This run uses the ASAP7 PDK with modified .lib files. The gates' delay, capacitance and power values were changed, so the results differ from those of the original ASAP7. The other PDK files (.lef, .gds, wire RC) are unchanged.

[config.mk]
export PLATFORM = asap7
export DESIGN_NAME = gand16_arb
export DESIGN_NICKNAME = d
export VERILOG_FILES = /design/src/rtl/gand16_arb.sv
export SDC_FILE = /design/constraint.sdc
export NUM_CORES = 1
export LEC_CHECK = 0
export ABC_AREA = 1
export BUFFER_PORTS_ARGS = -buffer_cell BUFx4_ASAP7_75t_R
export CORE_MARGIN = 2.5
export CORE_UTILIZATION = 30
export CORNER = TC
export CTS_CLUSTER_SIZE = 10
export DETAILED_ROUTE_END_ITERATION = 16
export SETUP_SLACK_MARGIN = 5.0
export SYNTH_ARGS = -nofsm -noshare
export SYNTH_HDL_FRONTEND = slang
export SYNTH_HIERARCHICAL = 1
export SYNTH_MINIMUM_KEEP_SIZE = 0
export SYNTH_SLANG_ARGS = --single-unit
export TC_NLDM_LIB_FILES = /design/modified/asap7sc7p5t_AO_RVT_TT_nldm_211120.lib /design/modified/asap7sc7p5t_INVBUF_RVT_TT_nldm_220122.lib /design/modified/asap7sc7p5t_OA_RVT_TT_nldm_211120.lib /design/modified/asap7sc7p5t_SIMPLE_RVT_TT_nldm_211120.lib /design/modified/asap7sc7p5t_SEQ_RVT_TT_nldm_220123.lib
[constraint.sdc]
# times in ps, capacitances in fF
create_clock -name clk -period 330 [get_ports clk]
set_clock_uncertainty 5 [all_clocks]
set_input_delay 16.5 -clock clk [delete_from_list [all_inputs] [get_ports clk]]
set_output_delay 16.5 -clock clk [all_outputs]
set_load 2 [all_outputs]
[src/rtl/gand16_arb.sv]
// Round-robin arbiter that shares one 16-bit AND unit (gand16) between two
// valid/ready requesters and returns the registered result with its owner ID.

module gand16 (
    input  logic [15:0] a,
    input  logic [15:0] b,
    output logic [15:0] y
);
    assign y = a & b;
endmodule

module gand16_arb #(
    parameter int W  = 16,
    parameter int CW = 8
) (
    input  logic          clk,
    input  logic          rst,
    input  logic          req0_valid,
    input  logic [W-1:0]  req0_a,
    input  logic [W-1:0]  req0_b,
    output logic          req0_ready,
    input  logic          req1_valid,
    input  logic [W-1:0]  req1_a,
    input  logic [W-1:0]  req1_b,
    output logic          req1_ready,
    output logic          rsp_valid,
    output logic [W-1:0]  rsp_y,
    output logic          rsp_id,
    input  logic          rsp_ready,
    output logic          busy,
    output logic [CW-1:0] op_count
);
    typedef enum logic [1:0] {
        IDLE = 2'd0,
        EXEC = 2'd1,
        RESP = 2'd2
    } state_t;

    state_t       state;
    logic         prio;
    logic [W-1:0] op_a;
    logic [W-1:0] op_b;
    logic         op_id;
    logic [W-1:0] and_y;
    logic         gnt0;
    logic         gnt1;

    gand16 u_gand16 (
        .a (op_a),
        .b (op_b),
        .y (and_y)
    );

    // prio=0 favours requester 0 when both are valid; readies are masked in reset.
    always_comb begin
        gnt0 = 1'b0;
        gnt1 = 1'b0;
        if (!rst && state == IDLE) begin
            if (req0_valid && (!req1_valid || !prio))
                gnt0 = 1'b1;
            else if (req1_valid)
                gnt1 = 1'b1;
        end
    end

    assign req0_ready = gnt0;
    assign req1_ready = gnt1;
    assign busy       = (state != IDLE);

    always_ff @(posedge clk) begin
        if (rst) begin
            state     <= IDLE;
            prio      <= 1'b0;
            op_a      <= '0;
            op_b      <= '0;
            op_id     <= 1'b0;
            rsp_valid <= 1'b0;
            rsp_y     <= '0;
            rsp_id    <= 1'b0;
            op_count  <= '0;
        end else begin
            case (state)
                IDLE: begin
                    if (gnt0) begin
                        op_a  <= req0_a;
                        op_b  <= req0_b;
                        op_id <= 1'b0;
                        prio  <= 1'b1;
                        state <= EXEC;
                    end else if (gnt1) begin
                        op_a  <= req1_a;
                        op_b  <= req1_b;
                        op_id <= 1'b1;
                        prio  <= 1'b0;
                        state <= EXEC;
                    end
                end
                EXEC: begin
                    rsp_y     <= and_y;
                    rsp_id    <= op_id;
                    rsp_valid <= 1'b1;
                    state     <= RESP;
                end
                RESP: begin
                    if (rsp_ready) begin
                        rsp_valid <= 1'b0;
                        op_count  <= op_count + CW'(1);
                        state     <= IDLE;
                    end
                end
                default: state <= IDLE;
            endcase
        end
    end
endmodule

[asap7_excerpts/config.mk]
# Some lines of asap7/config.mk
# A value set with ?= is a default, which the design's own settings replace.
export DONT_USE_CELLS          = *x1p*_ASAP7* *xp*_ASAP7*
export DONT_USE_CELLS          += SDF* ICG*
export MIN_ROUTING_LAYER       ?= M2
export MIN_CLK_ROUTING_LAYER   ?= M4
export MAX_ROUTING_LAYER       ?= M7
[asap7_excerpts/tech.lef]
# Some lines of asap7/lef/asap7_tech_1x_201209.lef
LAYER M2
  TYPE ROUTING ;
  DIRECTION HORIZONTAL ;
  WIDTH 0.018 ;
  PITCH 0.045 0.036 ;
END M2
LAYER M3
  TYPE ROUTING ;
  DIRECTION VERTICAL ;
  PITCH 0.036 ;
  WIDTH 0.018 ;
END M3
LAYER M4
  TYPE ROUTING ;
  DIRECTION HORIZONTAL ;
  PITCH 0.048 ;
  WIDTH 0.024 ;
END M4
LAYER M5
  TYPE ROUTING ;
  DIRECTION VERTICAL ;
  PITCH 0.048 ;
  WIDTH 0.024 ;
END M5
LAYER M6
  TYPE ROUTING ;
  DIRECTION HORIZONTAL ;
  PITCH 0.064 ;
  WIDTH 0.032 ;
END M6
LAYER M7
  TYPE ROUTING ;
  DIRECTION VERTICAL ;
  PITCH 0.064 ;
  WIDTH 0.032 ;
  TYPE ROUTING ;
  DIRECTION VERTICAL ;
END M7
# Some lines of asap7/lef/asap7sc7p5t_28_R_1x_220121a.lef
SITE asap7sc7p5t
  CLASS CORE ;
  SIZE 0.054 BY 0.270 ;
END asap7sc7p5t
[asap7_excerpts/setRC.tcl]
# Some lines of asap7/setRC.tcl
# Resistance in kohm and capacitance in fF, per um of wire. Final timing uses extracted values instead.
set_layer_rc -layer M2 -resistance 4.62311E-02 -capacitance 1.84542E-01
set_layer_rc -layer M3 -resistance 3.63251E-02 -capacitance 1.53955E-01
set_layer_rc -layer M4 -resistance 2.03083E-02 -capacitance 1.89434E-01
set_layer_rc -layer M5 -resistance 1.93005E-02 -capacitance 1.71593E-01
set_layer_rc -layer M6 -resistance 1.18619E-02 -capacitance 1.76146E-01
set_layer_rc -layer M7 -resistance 1.25311E-02 -capacitance 1.47030E-01
set_wire_rc -signal -resistance 3.23151E-02 -capacitance 1.73323E-01
set_wire_rc -clock -resistance 5.13971E-02 -capacitance 1.44549E-01
[asap7_excerpts/modified/cells.lib]
/* modified .lib (not the original values) */
/* An excerpt, not the whole library; the values are the modified ones that the flow read. Cells:
   for some kinds of gate, the type with the most instances after synthesis of the first run. Some
   cells of the worst setup path after layout of the first run are included. Some of that path's
   arcs have their delay table, with only the index points near the path's slews and loads. Further
   tables are examples, with their first few index points only. All files have the units and
   conditions of the first. Other cells, attributes and tables are omitted. */
/* /design/modified/asap7sc7p5t_AO_RVT_TT_nldm_211120.lib (modified) */
library (asap7sc7p5t_AO_RVT_TT_nldm_211120) {
  delay_model : table_lookup;
  capacitive_load_unit (1,ff);
  leakage_power_unit : "1pW";
  time_unit : "1ps";
  voltage_unit : "1V";
  nom_voltage : 0.7;
  lu_table_template (delay_template_7x7_x1) {
    variable_1 : input_net_transition;
    variable_2 : total_output_net_capacitance;
  }
  cell (AOI21x1_ASAP7_75t_R) {
    area : 0.11664;
    leakage_power () {
      value : 77.445;
    }
    pin (Y) {
      direction : output;
      function : "(!A1 * !B) + (!A2 * !B)";
      timing () {
        related_pin : "A2";
        timing_sense : negative_unate;
        timing_type : combinational;
        cell_rise (delay_template_7x7_x1) {
          index_1 ("5, 10");
          index_2 ("0.36, 0.72, 1.44");
          values ( \
            "10.4032, 12.099, 15.4373", \
            "12.0419, 13.7171, 17.0967" \
          );
        }
      }
    }
    pin (A1) {
      direction : input;
      capacitance : 1.22377;
    }
    pin (A2) {
      direction : input;
      capacitance : 1.05962;
    }
    pin (B) {
      direction : input;
      capacitance : 1.24781;
    }
  }
}
/* /design/modified/asap7sc7p5t_INVBUF_RVT_TT_nldm_220122.lib (modified) */
library (asap7sc7p5t_INVBUF_RVT_TT_nldm_211120) {
  lu_table_template (delay_template_7x7_x1) {
    variable_1 : input_net_transition;
    variable_2 : total_output_net_capacitance;
  }
  cell (BUFx2_ASAP7_75t_R) {
    area : 0.0729;
    leakage_power () {
      value : 106.412;
    }
    pin (Y) {
      direction : output;
      function : "A";
      timing () {
        related_pin : "A";
        timing_sense : positive_unate;
        timing_type : combinational;
        cell_fall (delay_template_7x7_x1) {
          index_1 ("10, 20, 40");
          index_2 ("1.44, 2.88");
          values ( \
            "19.5497, 22.528", \
            "23.1193, 26.0145", \
            "29.3632, 32.419" \
          );
        }
      }
    }
    pin (A) {
      direction : input;
      capacitance : 0.678534;
    }
  }
  cell (INVx1_ASAP7_75t_R) {
    area : 0.04374;
    leakage_power () {
      value : 43.9966;
    }
    pin (Y) {
      direction : output;
      function : "!A";
      timing () {
        related_pin : "A";
        timing_sense : negative_unate;
        timing_type : combinational;
        cell_rise (delay_template_7x7_x1) {
          index_1 ("5, 10, 20");
          index_2 ("0.72, 1.44, 2.88");
          values ( \
            "8.01229, 11.4158, 18.0676", \
            "10.0913, 13.4744, 20.083", \
            "13.4481, 17.7116, 24.5509" \
          );
        }
      }
    }
    pin (A) {
      direction : input;
      capacitance : 0.576533;
    }
  }
}
/* /design/modified/asap7sc7p5t_OA_RVT_TT_nldm_211120.lib (modified) */
library (asap7sc7p5t_OA_RVT_TT_nldm_211120) {
  lu_table_template (delay_template_7x7_x1) {
    variable_1 : input_net_transition;
    variable_2 : total_output_net_capacitance;
  }
  cell (OA21x2_ASAP7_75t_R) {
    area : 0.10206;
    leakage_power () {
      value : 110.25;
    }
    pin (Y) {
      direction : output;
      function : "(A1 * B) + (A2 * B)";
      timing () {
        related_pin : "A1";
        timing_sense : positive_unate;
        timing_type : combinational;
        cell_rise (delay_template_7x7_x1) {
          index_1 ("5, 10");
          index_2 ("1.44, 2.88, 5.76");
          values ( \
            "27.7661, 32.6208, 41.0469", \
            "29.7681, 34.6195, 43.0352" \
          );
        }
      }
    }
    pin (A1) {
      direction : input;
      capacitance : 0.471481;
    }
    pin (A2) {
      direction : input;
      capacitance : 0.497157;
    }
    pin (B) {
      direction : input;
      capacitance : 0.486756;
    }
  }
}
/* /design/modified/asap7sc7p5t_SIMPLE_RVT_TT_nldm_211120.lib (modified) */
library (asap7sc7p5t_SIMPLE_RVT_TT_nldm_211120) {
  lu_table_template (delay_template_7x7_x1) {
    variable_1 : input_net_transition;
    variable_2 : total_output_net_capacitance;
  }
  power_lut_template (power_template_7x7_x1) {
    variable_1 : input_transition_time;
    variable_2 : total_output_net_capacitance;
  }
  cell (AND2x2_ASAP7_75t_R) {
    area : 0.08748;
    leakage_power () {
      value : 103.352;
    }
    pin (Y) {
      direction : output;
      function : "(A * B)";
      timing () {
        related_pin : "A";
        timing_sense : positive_unate;
        timing_type : combinational;
        cell_rise (delay_template_7x7_x1) {
          index_1 ("5, 10");
          index_2 ("1.44, 2.88, 5.76");
          values ( \
            "24.527, 29.0497, 36.9076", \
            "26.0559, 30.565, 38.4531" \
          );
        }
      }
    }
    pin (A) {
      direction : input;
      capacitance : 0.483326;
    }
    pin (B) {
      direction : input;
      capacitance : 0.526322;
    }
  }
  cell (NAND2x1_ASAP7_75t_R) {
    area : 0.08748;
    leakage_power () {
      value : 66.6019;
    }
    pin (Y) {
      direction : output;
      function : "(!A) + (!B)";
      internal_power () {
        related_pin : "B";
        rise_power (power_template_7x7_x1) {
          index_1 ("5, 10");
          index_2 ("0.72, 1.44, 2.88");
          values ( \
            "0.178383, 0.185479, 0.191227", \
            "0.171366, 0.176925, 0.183356" \
          );
        }
      }
    }
    pin (A) {
      direction : input;
      capacitance : 1.22783;
    }
    pin (B) {
      direction : input;
      capacitance : 1.22801;
    }
  }
  cell (NAND2x2_ASAP7_75t_R) {
    area : 0.1458;
    pin (Y) {
      direction : output;
      function : "(!A) + (!B)";
      timing () {
        related_pin : "B";
        timing_sense : negative_unate;
        timing_type : combinational;
        cell_rise (delay_template_7x7_x1) {
          index_1 ("10, 20, 40");
          index_2 ("5.76, 11.52");
          values ( \
            "15.9546, 25.5803", \
            "18.9252, 28.5089", \
            "24.9681, 34.8698" \
          );
        }
      }
    }
    pin (A) {
      direction : input;
      capacitance : 2.38334;
    }
    pin (B) {
      direction : input;
      capacitance : 2.529;
    }
  }
  cell (NOR2x1_ASAP7_75t_R) {
    area : 0.08748;
    leakage_power () {
      value : 41.852;
    }
    pin (Y) {
      direction : output;
      function : "(!A * !B)";
      internal_power () {
        related_pin : "B";
        rise_power (power_template_7x7_x1) {
          index_1 ("5, 10, 20");
          index_2 ("0.72, 1.44, 2.88");
          values ( \
            "0.180184, 0.183715, 0.186253", \
            "0.174472, 0.179905, 0.181412", \
            "0.170549, 0.173445, 0.176661" \
          );
        }
      }
    }
    pin (A) {
      direction : input;
      capacitance : 0.991346;
    }
    pin (B) {
      direction : input;
      capacitance : 1.00701;
    }
  }
  cell (NOR2x2_ASAP7_75t_R) {
    area : 0.1458;
    pin (Y) {
      direction : output;
      function : "(!A * !B)";
      timing () {
        related_pin : "B";
        timing_sense : negative_unate;
        timing_type : combinational;
        cell_fall (delay_template_7x7_x1) {
          index_1 ("20, 40");
          index_2 ("1.44, 2.88, 5.76");
          values ( \
            "10.6234, 13.4505, 18.0149", \
            "13.8763, 17.7674, 23.7085" \
          );
        }
      }
    }
    pin (A) {
      direction : input;
      capacitance : 1.91148;
    }
    pin (B) {
      direction : input;
      capacitance : 2.03032;
    }
  }
  cell (OR2x2_ASAP7_75t_R) {
    area : 0.08748;
    leakage_power () {
      value : 96.119;
    }
    pin (Y) {
      direction : output;
      function : "(A) + (B)";
      timing () {
        related_pin : "B";
        timing_sense : positive_unate;
        timing_type : combinational;
        cell_rise (delay_template_7x7_x1) {
          index_1 ("40, 80");
          index_2 ("1.44, 2.88, 5.76");
          values ( \
            "28.792, 32.2638, 38.4495", \
            "36.4983, 40.103, 46.3489" \
          );
        }
      }
    }
    pin (A) {
      direction : input;
      capacitance : 0.618195;
    }
    pin (B) {
      direction : input;
      capacitance : 0.635332;
    }
  }
}
/* /design/modified/asap7sc7p5t_SEQ_RVT_TT_nldm_220123.lib (modified) */
library (asap7sc7p5t_SEQ_RVT_TT_nldm_220123) {
  lu_table_template (delay_template_7x7) {
    variable_1 : input_net_transition;
    variable_2 : total_output_net_capacitance;
  }
  power_lut_template (passive_power_template_7x1) {
    variable_1 : input_transition_time;
  }
  cell (DFFHQNx1_ASAP7_75t_R) {
    area : 0.2916;
    leakage_power () {
      value : 238.926;
    }
    pin (QN) {
      direction : output;
      function : "IQN";
    }
    pin (CLK) {
      direction : input;
      capacitance : 0.507968;
      internal_power () {
        when : "(!D * !QN)";
        fall_power (passive_power_template_7x1) {
          index_1 ("5, 10, 20");
          values ( \
            "0.694343, 0.69019, 0.683052" \
          );
        }
      }
    }
    pin (D) {
      direction : input;
      capacitance : 0.59794;
    }
    ff (IQN,IQNN) {
      clocked_on : "CLK";
      next_state : "!D";
    }
  }
  cell (DFFHQNx2_ASAP7_75t_R) {
    area : 0.30618;
    pin (QN) {
      direction : output;
      function : "IQN";
      timing () {
        related_pin : "CLK";
        timing_sense : non_unate;
        timing_type : rising_edge;
        cell_fall (delay_template_7x7) {
          index_1 ("20, 40");
          index_2 ("2.88, 5.76, 11.52");
          values ( \
            "66.0102, 75.1216, 88.4394", \
            "71.4993, 80.6144, 93.9349" \
          );
        }
      }
    }
    pin (CLK) {
      direction : input;
      capacitance : 0.508099;
    }
    pin (D) {
      direction : input;
      capacitance : 0.598161;
    }
    ff (IQN,IQNN) {
      clocked_on : "CLK";
      next_state : "!D";
    }
  }
}
# results with the modified .lib
### Yosys cells after proc, flatten, opt, wreduce, memory -nomap -nowiden

Index checks and enable logic that the tools add are counted.

* register bits after elaboration: 62
* input port bits: 69
* output and inout port bits: 29
* word-level logic and storage cells: 48

* add/subtract/negate cells: 1
* equality and inequality tests: 4
* muxes and demuxes: 19
* bitwise operators: 1
* reductions and logical operators: 14

Operator list (number)
* 2-to-1 mux 16 bit: 4
* AND 16 bit: 1
* 2-to-1 mux 1 bit: 10
* adder 8 x 1 -> 8 bit (second input constant): 1
* AND reduction 2 bit: 4
* 2-to-1 mux 2 bit: 3
* one-hot mux 2 bit (3 select lines): 1
* nonzero test 2 bit: 3
* zero test 1 bit: 3
* != test 3 bit (second input constant): 1
* equality test 2 x 1 -> 1 bit (second input constant): 1
* equality test 2 bit (second input constant): 1
* logical AND 1 bit: 2
* zero test 2 bit: 1
* != test 2 bit (second input constant): 1
* one-hot mux 1 bit (2 select lines): 1
* logical OR 1 bit: 1

### Longest topological paths before layout

Gate-level depths: netlist of the first run.

* depth in word-level cells: 8
* depth in mapped cells: 10

### Modules after synthesis

Netlist of the first run, hierarchy kept.

Modules (own cells, without submodules)
* gand16_arb: instances 1, cells an instance 423, area an instance 48.260 um^2, seq. area each 18.079 um^2
* gand16: instances 1, cells an instance 32, area an instance 2.333 um^2, seq. area each 0.000 um^2

### Worst setup path after synthesis of the first run

No wires, ideal clock.

* path type: reg-to-reg
* start: reg state[0]
* end: reg op_a[7]
* arrival: 221.8 ps
* required time: 305.0 ps
* slack: 83.2 ps
* cell stages (with the launch flop): 9
* path buffers: 1
* clock period less this slack: 246.8 ps
* cell sequence: DFFHQNx1 NAND2x2 NOR2x2 NAND2x2 NAND2x2 INVx2 BUFx6f NAND2x1 AOI21x1

* word-level cells in the longest chain between the ends: 5
* elaborated cells on any way between the ends: 7

RTL lines
* from (decl): RTL line 39 `state_t state;`
* from (signal assigned): RTL line 72 `state <= IDLE;`
* from (signal assigned): RTL line 89 `state <= EXEC;`
* from (signal assigned): RTL line 95 `state <= EXEC;`
* zero test 2 bit *: RTL line 58, 82
* logical AND 1 bit: RTL line 58 `if (!rst && state == IDLE) begin`
* 2-to-1 mux 1 bit: RTL line 58
* nonzero test 2 bit (no line)
* AND reduction 2 bit (no line)
* to (signal assigned): RTL line 85 `op_a <= req0_a;`
* to (signal assigned): RTL line 91 `op_a <= req1_a;`
* to (decl): RTL line 41 `logic [W-1:0] op_a;`

Every way passes the cells marked *; elsewhere a longest branch is shown, timed or not.
A chain may end at the register's enable or synchronous reset.

### Final worst setup path of the first run

* start: reg state[0]
* end: reg op_a[13]

Same word-level chain as after synthesis.

### Cells and area after synthesis of the first run, for the excerpt's cell types

Cells by type
* NAND2x1: number 102, area 8.923 um^2
* INVx1: number 81, area 3.543 um^2
* NOR2x1: number 73, area 6.386 um^2
* DFFHQNx1: number 62, area 18.079 um^2
* OA21x2: number 36, area 3.674 um^2
* AOI21x1: number 14, area 1.633 um^2
* OR2x2: number 12, area 1.050 um^2
* BUFx2: number 10, area 0.729 um^2
* NAND2x2: number 4, area 0.583 um^2
* NOR2x2: number 3, area 0.437 um^2
* AND2x2: number 3, area 0.262 um^2
* other types (10): number 55, area 5.293 um^2
* all cells: number 455, area 50.593 um^2

### Worst setup path after layout of the first run, arc by arc

Extracted parasitics: loads include the wires, and delays are computed at the effective capacitance, not at the whole load.

* path type: reg-to-reg
* clock arrival at the launching flip-flop: 62.1 ps

Arcs
* DFFHQNx2: timing arc CLK->QN, transitions rise->fall, wire delay to the input 0.0 ps, input transition 22.5 ps, load 5.60 fF, cell delay 75.1 ps
* NAND2x2: timing arc A->Y, transitions fall->rise, wire delay to the input 0.4 ps, input transition 39.6 ps, load 3.01 fF, cell delay 21.1 ps
* NOR2x2: timing arc B->Y, transitions rise->fall, wire delay to the input 0.2 ps, input transition 21.9 ps, load 5.51 fF, cell delay 17.9 ps
* NAND2x2: timing arc B->Y, transitions fall->rise, wire delay to the input 0.6 ps, input transition 32.2 ps, load 9.79 fF, cell delay 29.1 ps
* BUFx3: timing arc A->Y, transitions rise->rise, wire delay to the input 0.4 ps, input transition 44.8 ps, load 1.67 fF, cell delay 26.0 ps
* BUFx3: timing arc A->Y, transitions rise->rise, wire delay to the input 0.1 ps, input transition 10.3 ps, load 19.66 fF, cell delay 38.4 ps
* OR2x2: timing arc B->Y, transitions rise->rise, wire delay to the input 4.8 ps, input transition 66.2 ps, load 1.40 fF, cell delay 33.7 ps
* NAND2x1: timing arc A->Y, transitions rise->fall, wire delay to the input 0.1 ps, input transition 12.6 ps, load 0.91 fF, cell delay 8.2 ps
* BUFx2: timing arc A->Y, transitions fall->fall, wire delay to the input 0.1 ps, input transition 11.5 ps, load 1.16 fF, cell delay 19.5 ps
* AOI21x1: timing arc A2->Y, transitions fall->rise, wire delay to the input 0.1 ps, input transition 8.4 ps, load 0.73 fF, cell delay 13.2 ps

* arrival: 351.1 ps
* required time: 372.7 ps
* slack: 21.6 ps

# results with the modified .lib
==> results.tsv, run 1 <==
metric	value	unit
Final Max Tran Viols	0	
M2 WL	443	um
Synth area leader	DFFHQNx1	
initial core utilization	0.309	
WHS	1.79	ps
worst vdd ir	0.00241	V
Die H	18.0	um
dominant synthesized flop cell	DFFHQNx1	
Via density	5.14	
status	completed	
max cap viols	0	
startpoint types	flip-flop	
pre-CTS setup slack	29.8	ps
Layout area overhead	39.5	%
CP max FO	20	
placed cell area	62.1	um2
Std-Cell Core Area	164	um2
vias in the first global route	3747	
Ant. Diodes	0	
post-synthesis net count	524	
average size of a mapped cell	0.111	um2
fin nets	701	
worst setup margin	21.6	ps
final setup violation count	0	
final-report hold violation count	0	
1st-iter DRT viols	41	
HPWL Detailed	943	um
IO Count	98	
most frequent cell after synthesis	NAND2x1	
Pwr Total	0.669	mW
gr usage total	0.0440	
Final Cell Area	70.6	um2
fraction of registers with async set/reset	0	
first-pass GRT wire length	1.78	mm
clock sink count	62	
Finished Core Util	0.431	
clock-pin slew on the worst setup and hold paths	23	ps
Vias	3760	
Routed Wire Length	1.15	mm
site row count	47	
TritonCTS clock tree	built	
Skew-Pair Late Insertion Delay	63	ps
Slew HR	0.636	
# DRC	0	
area of the mapped netlist	50.6	um2
slew at the pin with the worst max-slew slack	116	ps
First-pass DRT Iterations	2	
top cell type's share of synthesized area	0.357	
Post-DRT Antenna Nets	0	
pwr/cell area	9480	nW/um2
Yosys reg bits	62	
Min Clock Period, post-route	308	ps
depth of the CTS H-tree	3	
final setup TNS	0	ps
Crit. End Element	flip-flop	
Post-synth top cells	NAND2x1, INVx1, NOR2x1, DFFHQNx1, OA21x2	
fillcell total	870	
placed insts	633	
WL per Instance	1.58	um
Final Cycle Share	0.935	
Hold Crit Class	in -> reg	
RD Place Congestion	0.520	
Non-Filler Instances	731	
largest net degree at the start of global routing	22	
clock buffer depth	2	
Seq/Total Area, Yosys	0.357	
post-synthesis cell type count	21	
CP required	373	ps
CP Data Arrival Time	351	ps
RSZ-0062 raised after global routing	no	
grt ovf	0	
dominant cells by area after synthesis	DFFHQNx1, NAND2x1, NOR2x1	
yosys warns	33	
CTS Buf Count	9	
die width	18.0	um
worst reg-to-reg setup slack	22	ps
M4 wire len	117	um
IO buf count	97	
fraction of layout cells with a size suffix above 1	0.436	
kind of critical path	reg -> reg	
area of the die	323	um2
Post-Syn Instances	455	
clock root cell	BUFx4	
M3 WL	489	um
leakage power	52.9	nW
FMAX	3.24	GHz
## kinds of logic after synthesis
logic type / share of synthesized area
simple gates: 0.373
flops: 0.357
compound gates: 0.146
buf+inv: 0.123
## sequential cells by signal (all words and copies together) (netlist names)
| signal | flops |
|---|---|
| op_b | 16 |
| op_count | 8 |
| op_a | 16 |
| rsp_y | 16 |
| state | 2 |
| op_id | 1 |
| prio | 1 |
| rsp_id | 1 |
| rsp_valid | 1 |
## layer usage
metal | share of wire | global-route usage | vias up
M1 | - | - | 1683
M2 | 0.38 | 0.0882 | 1852
M3 | 0.42 | 0.0785 | 147
M4 | 0.10 | 0.0242 | 76
M5 | 0.091 | 0.0263 | 2
M6 | 0 | 0 | 0
M7 | 0 | 0 | -
## final cells by class
type | count | area, um2 | share of cell area
clock buffer | 12 | 1.41 | 0.0200
clock inverter | 4 | 0.583 | 0.00826
inverter | 99 | 4.86 | 0.0688
multi-input combinational | 276 | 26.4 | 0.374
sequential | 62 | 18.1 | 0.256
tap | 94 | 2.74 | 0.0388
timing repair buffer | 184 | 16.5 | 0.233
## path summary, 6_finish.rpt
check | startpoint | end | cells past startpoint
max | state[0]$_SDFFE_PP0P_ | op_a[13]$_SDFFE_PP0P_ | 9
min | req1_a[14] | op_a[14]$_SDFFE_PP0P_ | 5
max reg2reg | state[0]$_SDFFE_PP0P_ | op_a[13]$_SDFFE_PP0P_ | 9
min reg2reg | op_count[1]$_SDFFE_PP0P_ | op_count[1]$_SDFFE_PP0P_ | 1
## power by group
part	internal (mW)	leakage (nW)	switching (mW)
registers	0.308	14.4	0.00939
clock network	0.0734	1.76	0.0925
logic	0.0837	36.7	0.102
total	0.465	52.9	0.204
## cells in the final DEF, fill, tap and decap left out, drive strengths merged, types with 4 or more instances in the layout
master,count
AO21,4
AOI21,14
BUF,196
DFFHQN,62
INV,101
NAND2,106
NOR2,77
NOR3,5
OA21,36
OAI21,15
OR2,12
## worst max-delay path, cell delays in order (launching register included)
cell and delay [ps]:
DFFHQNx2 75, NAND2x2 21, NOR2x2 18, NAND2x2 29, BUFx3 26, BUFx3 38, OR2x2 34, NAND2x1 8
BUFx2 19, AOI21x1 13
## what timing repair did
action / 4_1_cts / 5_1_grt
hold endpoints to repair: 27 / 5
pin swaps: 1 / 2
hold buffers: 68 / 7
resized for setup: 3 / 3
endpoints found under the setup margin: 2 / 4
cloned: 1 / 0
setup buffers: 0 / 6
Note: power is estimated with default switching activity, not from simulation.
==> run 2: changes to the inputs <==
==> constraint.sdc (replaced) <==
# times in ps, capacitances in fF
create_clock -name clk -period 350 [get_ports clk]
set_clock_uncertainty 5 [all_clocks]
set_input_delay 35 -clock clk [delete_from_list [all_inputs] [get_ports clk]]
set_output_delay 35 -clock clk [all_outputs]
set_load 2 [all_outputs]
# results with the modified .lib
==> results.tsv, run 2 (synthesized netlist as in run 1, its figures left out) <==
metric	value	unit	change
reg2reg start	state[0]$_SDFFE_PP0P_		
Comb pwr share	0.258		-0.019
startpoint types	flip-flop		
Clock power frac	0.244		-0.004
Sw Pwr	0.181	mW	-11%
Final Max Tran Viols	0		unchanged
slew at the pin with the worst max-slew slack	119	ps	+2.22 ps
Slew HR	0.629		-0.00695
initial core utilization	0.309		unchanged
Largest stage delay, worst path	74	ps	about the same
Skew-Pair Late Insertion Delay	62	ps	about the same
Die H	18.0	um	unchanged
Ant. Diodes	0		unchanged
WHS	5.33	ps	+3.54 ps
Vias	3461		-8.0%
pwr/cell area	9370	nW/um2	-1.2%
Crit. End Element	primary output		
area of the die	323	um2	unchanged
IO Count	98		unchanged
# DRC	0		unchanged
vias in the first global route	3597		-4.0%
Regs by FF count	op_a x16, op_b x16, rsp_y x16		
worst r2r path cells	7		-2
die width	18.0	um	unchanged
FMAX	3.00	GHz	
TritonCTS clock tree	built		
gr usage total	0.0441		+0.000120
clock buffer depth	2		unchanged
Hold Crit Class	in -> reg		
Pint	0.421	mW	-9.5%
sequential power share	0.498		+0.023
Final Cell Area	64.2	um2	-9.0%
Layout area overhead	26.9	%	
GRT M3 Usage	0.0824		+0.00387
grt ovf	0		unchanged
RD Place Congestion	0.524		+0.65%
final-report hold violation count	0		unchanged
Post-DRT Antenna Nets	0		unchanged
WL per Instance	1.75	um	+11%
Switching Fraction	0.300		-0.00443
IO buf count	97		unchanged
final setup TNS	0	ps	unchanged
global-route M2 utilization	0.0815		-0.00669
critical path's slowest cell	DFFHQNx2		
most frequent CP cell	NAND2x2		
kind of critical path	reg -> out		
clock sink count	62		unchanged
site row count	47		unchanged
grt M4 use	0.0316		+0.00749
pre-CTS setup slack	59.5	ps	+29.7 ps
CP max FO	21		+5.0%
Finished Core Util	0.392		-0.0388
Non-Filler Instances	654		-11%
leakage power	46.8	nW	-12%
RSZ-0062 raised after global routing	no		
CP required	310	ps	-63 ps
RR Endpoint	op_a[8]$_SDFFE_PP0P_		
CTS Buf Count	9		unchanged
Routed Wire Length	1.14	mm	-1.0%
placed cell area	62.2	um2	+0.14%
worst setup margin	16.2	ps	-5.41 ps
fillcell total	869		-0.11%
Via density	5.29		+2.9%
Most Crowded Layer GR	M3		
final setup violation count	0		unchanged
HPWL Detailed	951	um	+0.86%
Std-Cell Core Area	164	um2	unchanged
depth of the CTS H-tree	3		unchanged
Min Clock Period, post-route	334	ps	
first-pass GRT wire length	1.77	mm	-0.62%
most common cell after layout, fill and taps aside	BUFx4		
clock root cell	BUFx4		
placed insts	634		+0.16%
First-pass DRT Iterations	2		unchanged
clock-pin slew on the worst setup and hold paths	22	ps	-2 ps
largest net degree at the start of global routing	27		+23%
fin nets	624		-11%
fraction of layout cells with a size suffix above 1	0.355		-0.0811
hold path startpoint	req1_b[6]		
CP Data Arrival Time	294	ps	-57 ps
commonest cells after routing, fill and taps aside	BUFx4, NAND2x1, INVx1		
cell breakdown of the critical path	NAND2x2 > NOR2x2 > NAND2x2 > INVx6 > BUFx4		
Pwr Total	0.602	mW	-10%
1st-iter DRT viols	44		+7.3%
hold depth	5		unchanged
worst reg-to-reg setup slack	52	ps	+30 ps
worst vdd ir	0.00309	V	+28%
status	completed		
max cap viols	0		unchanged
Hold EP	op_b[6]$_SDFFE_PP0P_		
Final Cycle Share	0.954		
[run 2: changes by cell type in the layout (fill, tap and decap cells not counted)]
cell	delta
INVx4	-1
INVx6	+1
INVx1	+2
NOR2x2	-1
CKINVDCx5p33	-1
BUFx8	-1
BUFx3	-3
BUFx2	-72
CKINVDCx8	-1
[run 2: repair_timing]
action | 4_1_cts | 5_1_grt
gates resized for setup | 1 | 3
setup buffers | 1 | 0
setup endpoints to repair | 2 | 1
hold buffers | 3 | 0
endpoints found under the hold margin | 1 | 0
pin swaps | 1 | 0
[run 2: worst max-delay path by stage]
stage                                from                    to  slack [ps]  depth (start not counted)
finish              state[0]$_SDFFE_PP0P_            req0_ready          16                          5
global route        state[0]$_SDFFE_PP0P_            req0_ready           6                          5
CTS                 state[0]$_SDFFE_PP0P_            req0_ready           3                          5
detailed placement  state[0]$_SDFFE_PP0P_            req0_ready          60                          5
global placement    state[0]$_SDFFE_PP0P_            req0_ready          64                          5
floorplan           state[0]$_SDFFE_PP0P_  op_a[7]$_SDFFE_PP0P_         103                          8
[run 2: area by class of cell]
cell class / instances / area (um2) / share of cell area
Clock buffer: 12 / 1.39 / 0.0216
Clock inverter: 4 / 0.262 / 0.00409
Inverter: 99 / 4.65 / 0.0724
Multi-Input combinational cell: 275 / 26.3 / 0.409
Sequential cell: 62 / 18.1 / 0.282
Tap cell: 94 / 2.74 / 0.0427
Timing Repair Buffer: 108 / 10.8 / 0.168
[run 2: power by group through the flow]
stage | registers [mW] | clock network [mW] | logic, mW
after global routing | 0.301 | 0.157 | 0.165
after detailed placement | 0.310 | 0 | 0.156
after global placement | 0.310 | 0 | 0.155
final | 0.300 | 0.147 | 0.155
after CTS | 0.300 | 0.150 | 0.158
after floorplan | 0.309 | 0 | 0.113
[run 2: routing by layer]
layer / routed length (um) / share of wire
M2: 415 / 0.36
M3: 494 / 0.43
M4: 141 / 0.12
M5: 90 / 0.079
M6: 0 / 0
M7: 0 / 0
[run 2: critical path, delay by kind of cell, from the launching register on]
| family | cells | cell delay (ps) |
|---|---|---|
| buffers and inverters | 2 | 80 |
| flip-flops | 1 | 74 |
| AND/OR/NAND/NOR | 3 | 70 |
==> run 3: changes to the inputs <==
--- a/config.mk
+++ b/config.mk
@@ -8,10 +8,11 @@
 export ABC_AREA = 1
 export BUFFER_PORTS_ARGS = -buffer_cell BUFx4_ASAP7_75t_R
 export CORE_MARGIN = 2.5
-export CORE_UTILIZATION = 30
+export CORE_UTILIZATION = 45
 export CORNER = TC
 export CTS_CLUSTER_SIZE = 10
 export DETAILED_ROUTE_END_ITERATION = 16
+export PLACE_DENSITY = 0.68
 export SETUP_SLACK_MARGIN = 5.0
 export SYNTH_ARGS = -nofsm -noshare
 export SYNTH_HDL_FRONTEND = slang
# results with the modified .lib
==> results.tsv, run 3 (synthesized netlist as in run 1, its figures left out) <==
metric	value	unit	change
area of the die	243	um2	-25%
final setup TNS	0	ps	unchanged
pwr/cell area	9060	nW/um2	-3.3%
placed cell area	61.7	um2	-0.89%
pre-CTS setup slack	49.2	ps	-10.3 ps
largest net degree at the start of global routing	35		+30%
Reg area	18.1	um2	unchanged
leakage power	49.5	nW	+5.8%
initial core utilization	0.468		+0.159
die width	15.6	um	-13%
Slew HR	0.497		-0.132
placed insts	615		-3.0%
site row count	38		-19%
Pwr Total	0.602	mW	about the same
max cap viols	0		unchanged
status	completed		
CTS Buf Count	9		unchanged
Non-Filler Instances	674		+3.1%
CP Data Arrival Time	380	ps	+86 ps
1st-iter DRT viols	24		-45%
Min Clock Period, post-route	326	ps	-7.46 ps
M2 WL	410	um	-1.2%
vias in the first global route	3569		-0.78%
final-report hold violation count	0		unchanged
final setup violation count	0		unchanged
Regs by FF count	op_a x16, op_b x16, rsp_y x16		
M3 WL	461	um	-6.7%
depth of the CTS H-tree	3		unchanged
Std-Cell Core Area	108	um2	-34%
Max Used Layer	M5		
CP required	403	ps	+93 ps
WL per Instance	1.67	um	-4.6%
WHS	2.81	ps	-2.52 ps
startpoint types	flip-flop		
Final Cycle Share	0.933		-0.0213
Crit path max-delay family	simple AND/OR/NAND/NOR gates		
first-pass GRT wire length	1.70	mm	-4.1%
TritonCTS clock tree	built		
Skew-Pair Late Insertion Delay	65	ps	+3 ps
fin nets	662		+6.1%
IO buf count	97		unchanged
Layout area overhead	31.4	%	
critical path's slowest cell	DFFHQNx2		
clock sink count	62		unchanged
clock buffer depth	2		unchanged
kind of critical path	reg -> reg		
area of the multi-input gates	26.3	um2	unchanged
Largest stage delay, worst path	78	ps	+4 ps
worst setup margin	23.6	ps	+7.46 ps
RD Place Congestion	0.566		+8.1%
cell breakdown of the critical path	NAND2x2 > NOR2x2 > NAND2x2 > NOR2x2 > BUFx3 > BUFx6f > NAND2x1 > NAND2x1 > BUFx2 > NOR2x1 > NOR2x1		
Hold Crit Class	in -> reg		
clock-pin slew on the worst setup and hold paths	35	ps	+13 ps
Via density	5.51		+4.1%
fillcell total	637		-27%
slew at the pin with the worst max-slew slack	161	ps	+42.3 ps
CP max FO	16		-24%
First-pass DRT Iterations	2		unchanged
Final Cell Area	66.5	um2	+3.5%
M4 wire len	140	um	-0.71%
# DRC	0		unchanged
worst path buffer plus inverter count	3		+1
Ant. Diodes	0		unchanged
FMAX	3.06	GHz	+2.3%
RSZ-0062 raised after global routing	no		
grt ovf	0		unchanged
HPWL Detailed	861	um	-9.4%
Final Max Tran Viols	0		unchanged
Crit. End Element	flip-flop		
gr usage total	0.0543		+0.0103
most common cell after layout, fill and taps aside	NAND2x1		
Vias	3712		+7.3%
IO Count	98		unchanged
clock root cell	BUFx2		
Post-DRT Antenna Nets	0		unchanged
Die H	15.6	um	-13%
fraction of layout cells with a size suffix above 1	0.400		+0.0443
Routed Wire Length	1.12	mm	-1.7%
worst vdd ir	0.00391	V	+26%
Finished Core Util	0.615		+0.223
commonest cells after routing, fill and taps aside	NAND2x1, BUFx4, INVx1		
[run 3: metal layers]
layer	up-vias	global-route usage
M7	-	0
M6	0	0
M5	0	0.0354
M4	66	0.0376
M3	186	0.0937
M2	1856	0.104
M1	1604	-
[run 3: final timing paths]
path                                  from                       end  slack, ps  depth (start not counted)
setup / recovery     state[0]$_SDFFE_PP0P_      op_a[1]$_SDFFE_PP0P_         24                         11
hold / removal                  req0_b[13]     op_b[13]$_SDFFE_PP0P_          3                          5
setup reg to reg     state[0]$_SDFFE_PP0P_      op_a[1]$_SDFFE_PP0P_         24                         11
hold reg to reg   op_count[1]$_SDFFE_PP0P_  op_count[1]$_SDFFE_PP0P_         54                          1
[run 3: cell type report]
type                            instances  area share
Clock buffer                           13      0.0186
Clock inverter                          3     0.00439
Inverter                               99      0.0704
Multi-Input combinational cell        275       0.395
Sequential cell                        62       0.272
Tap cell                               76      0.0333
Timing Repair Buffer                  145       0.205
Timing Repair inverter                  1     0.00132
[run 3: power by group]
| part | internal, mW | switching (mW) | leakage, nW | total, mW |
|---|---|---|---|---|
| Clock | 0.0532 | 0.0866 | 1.43 | 0.140 |
| Sequential | 0.290 | 0.00881 | 14.4 | 0.299 |
| Combinational | 0.0716 | 0.0923 | 33.6 | 0.164 |
| Total | 0.414 | 0.188 | 49.5 | 0.602 |
[run 3: worst reg2reg max path: cells and delay by family, from the launching register on]
family,cells,stage delay (ps)
flops,1,78
simple gates,8,144
buf+inv,3,93
[run 3: what timing repair did]
item | in CTS | in global routing
resized for setup | 4 | 2
setup buffers | 1 | 3
gates cloned | 0 | 1
pin swaps | 1 | 1
hold buffers | 33 | 5
hold endpoints to repair | 19 | 5
setup endpoints to repair | 2 | 1
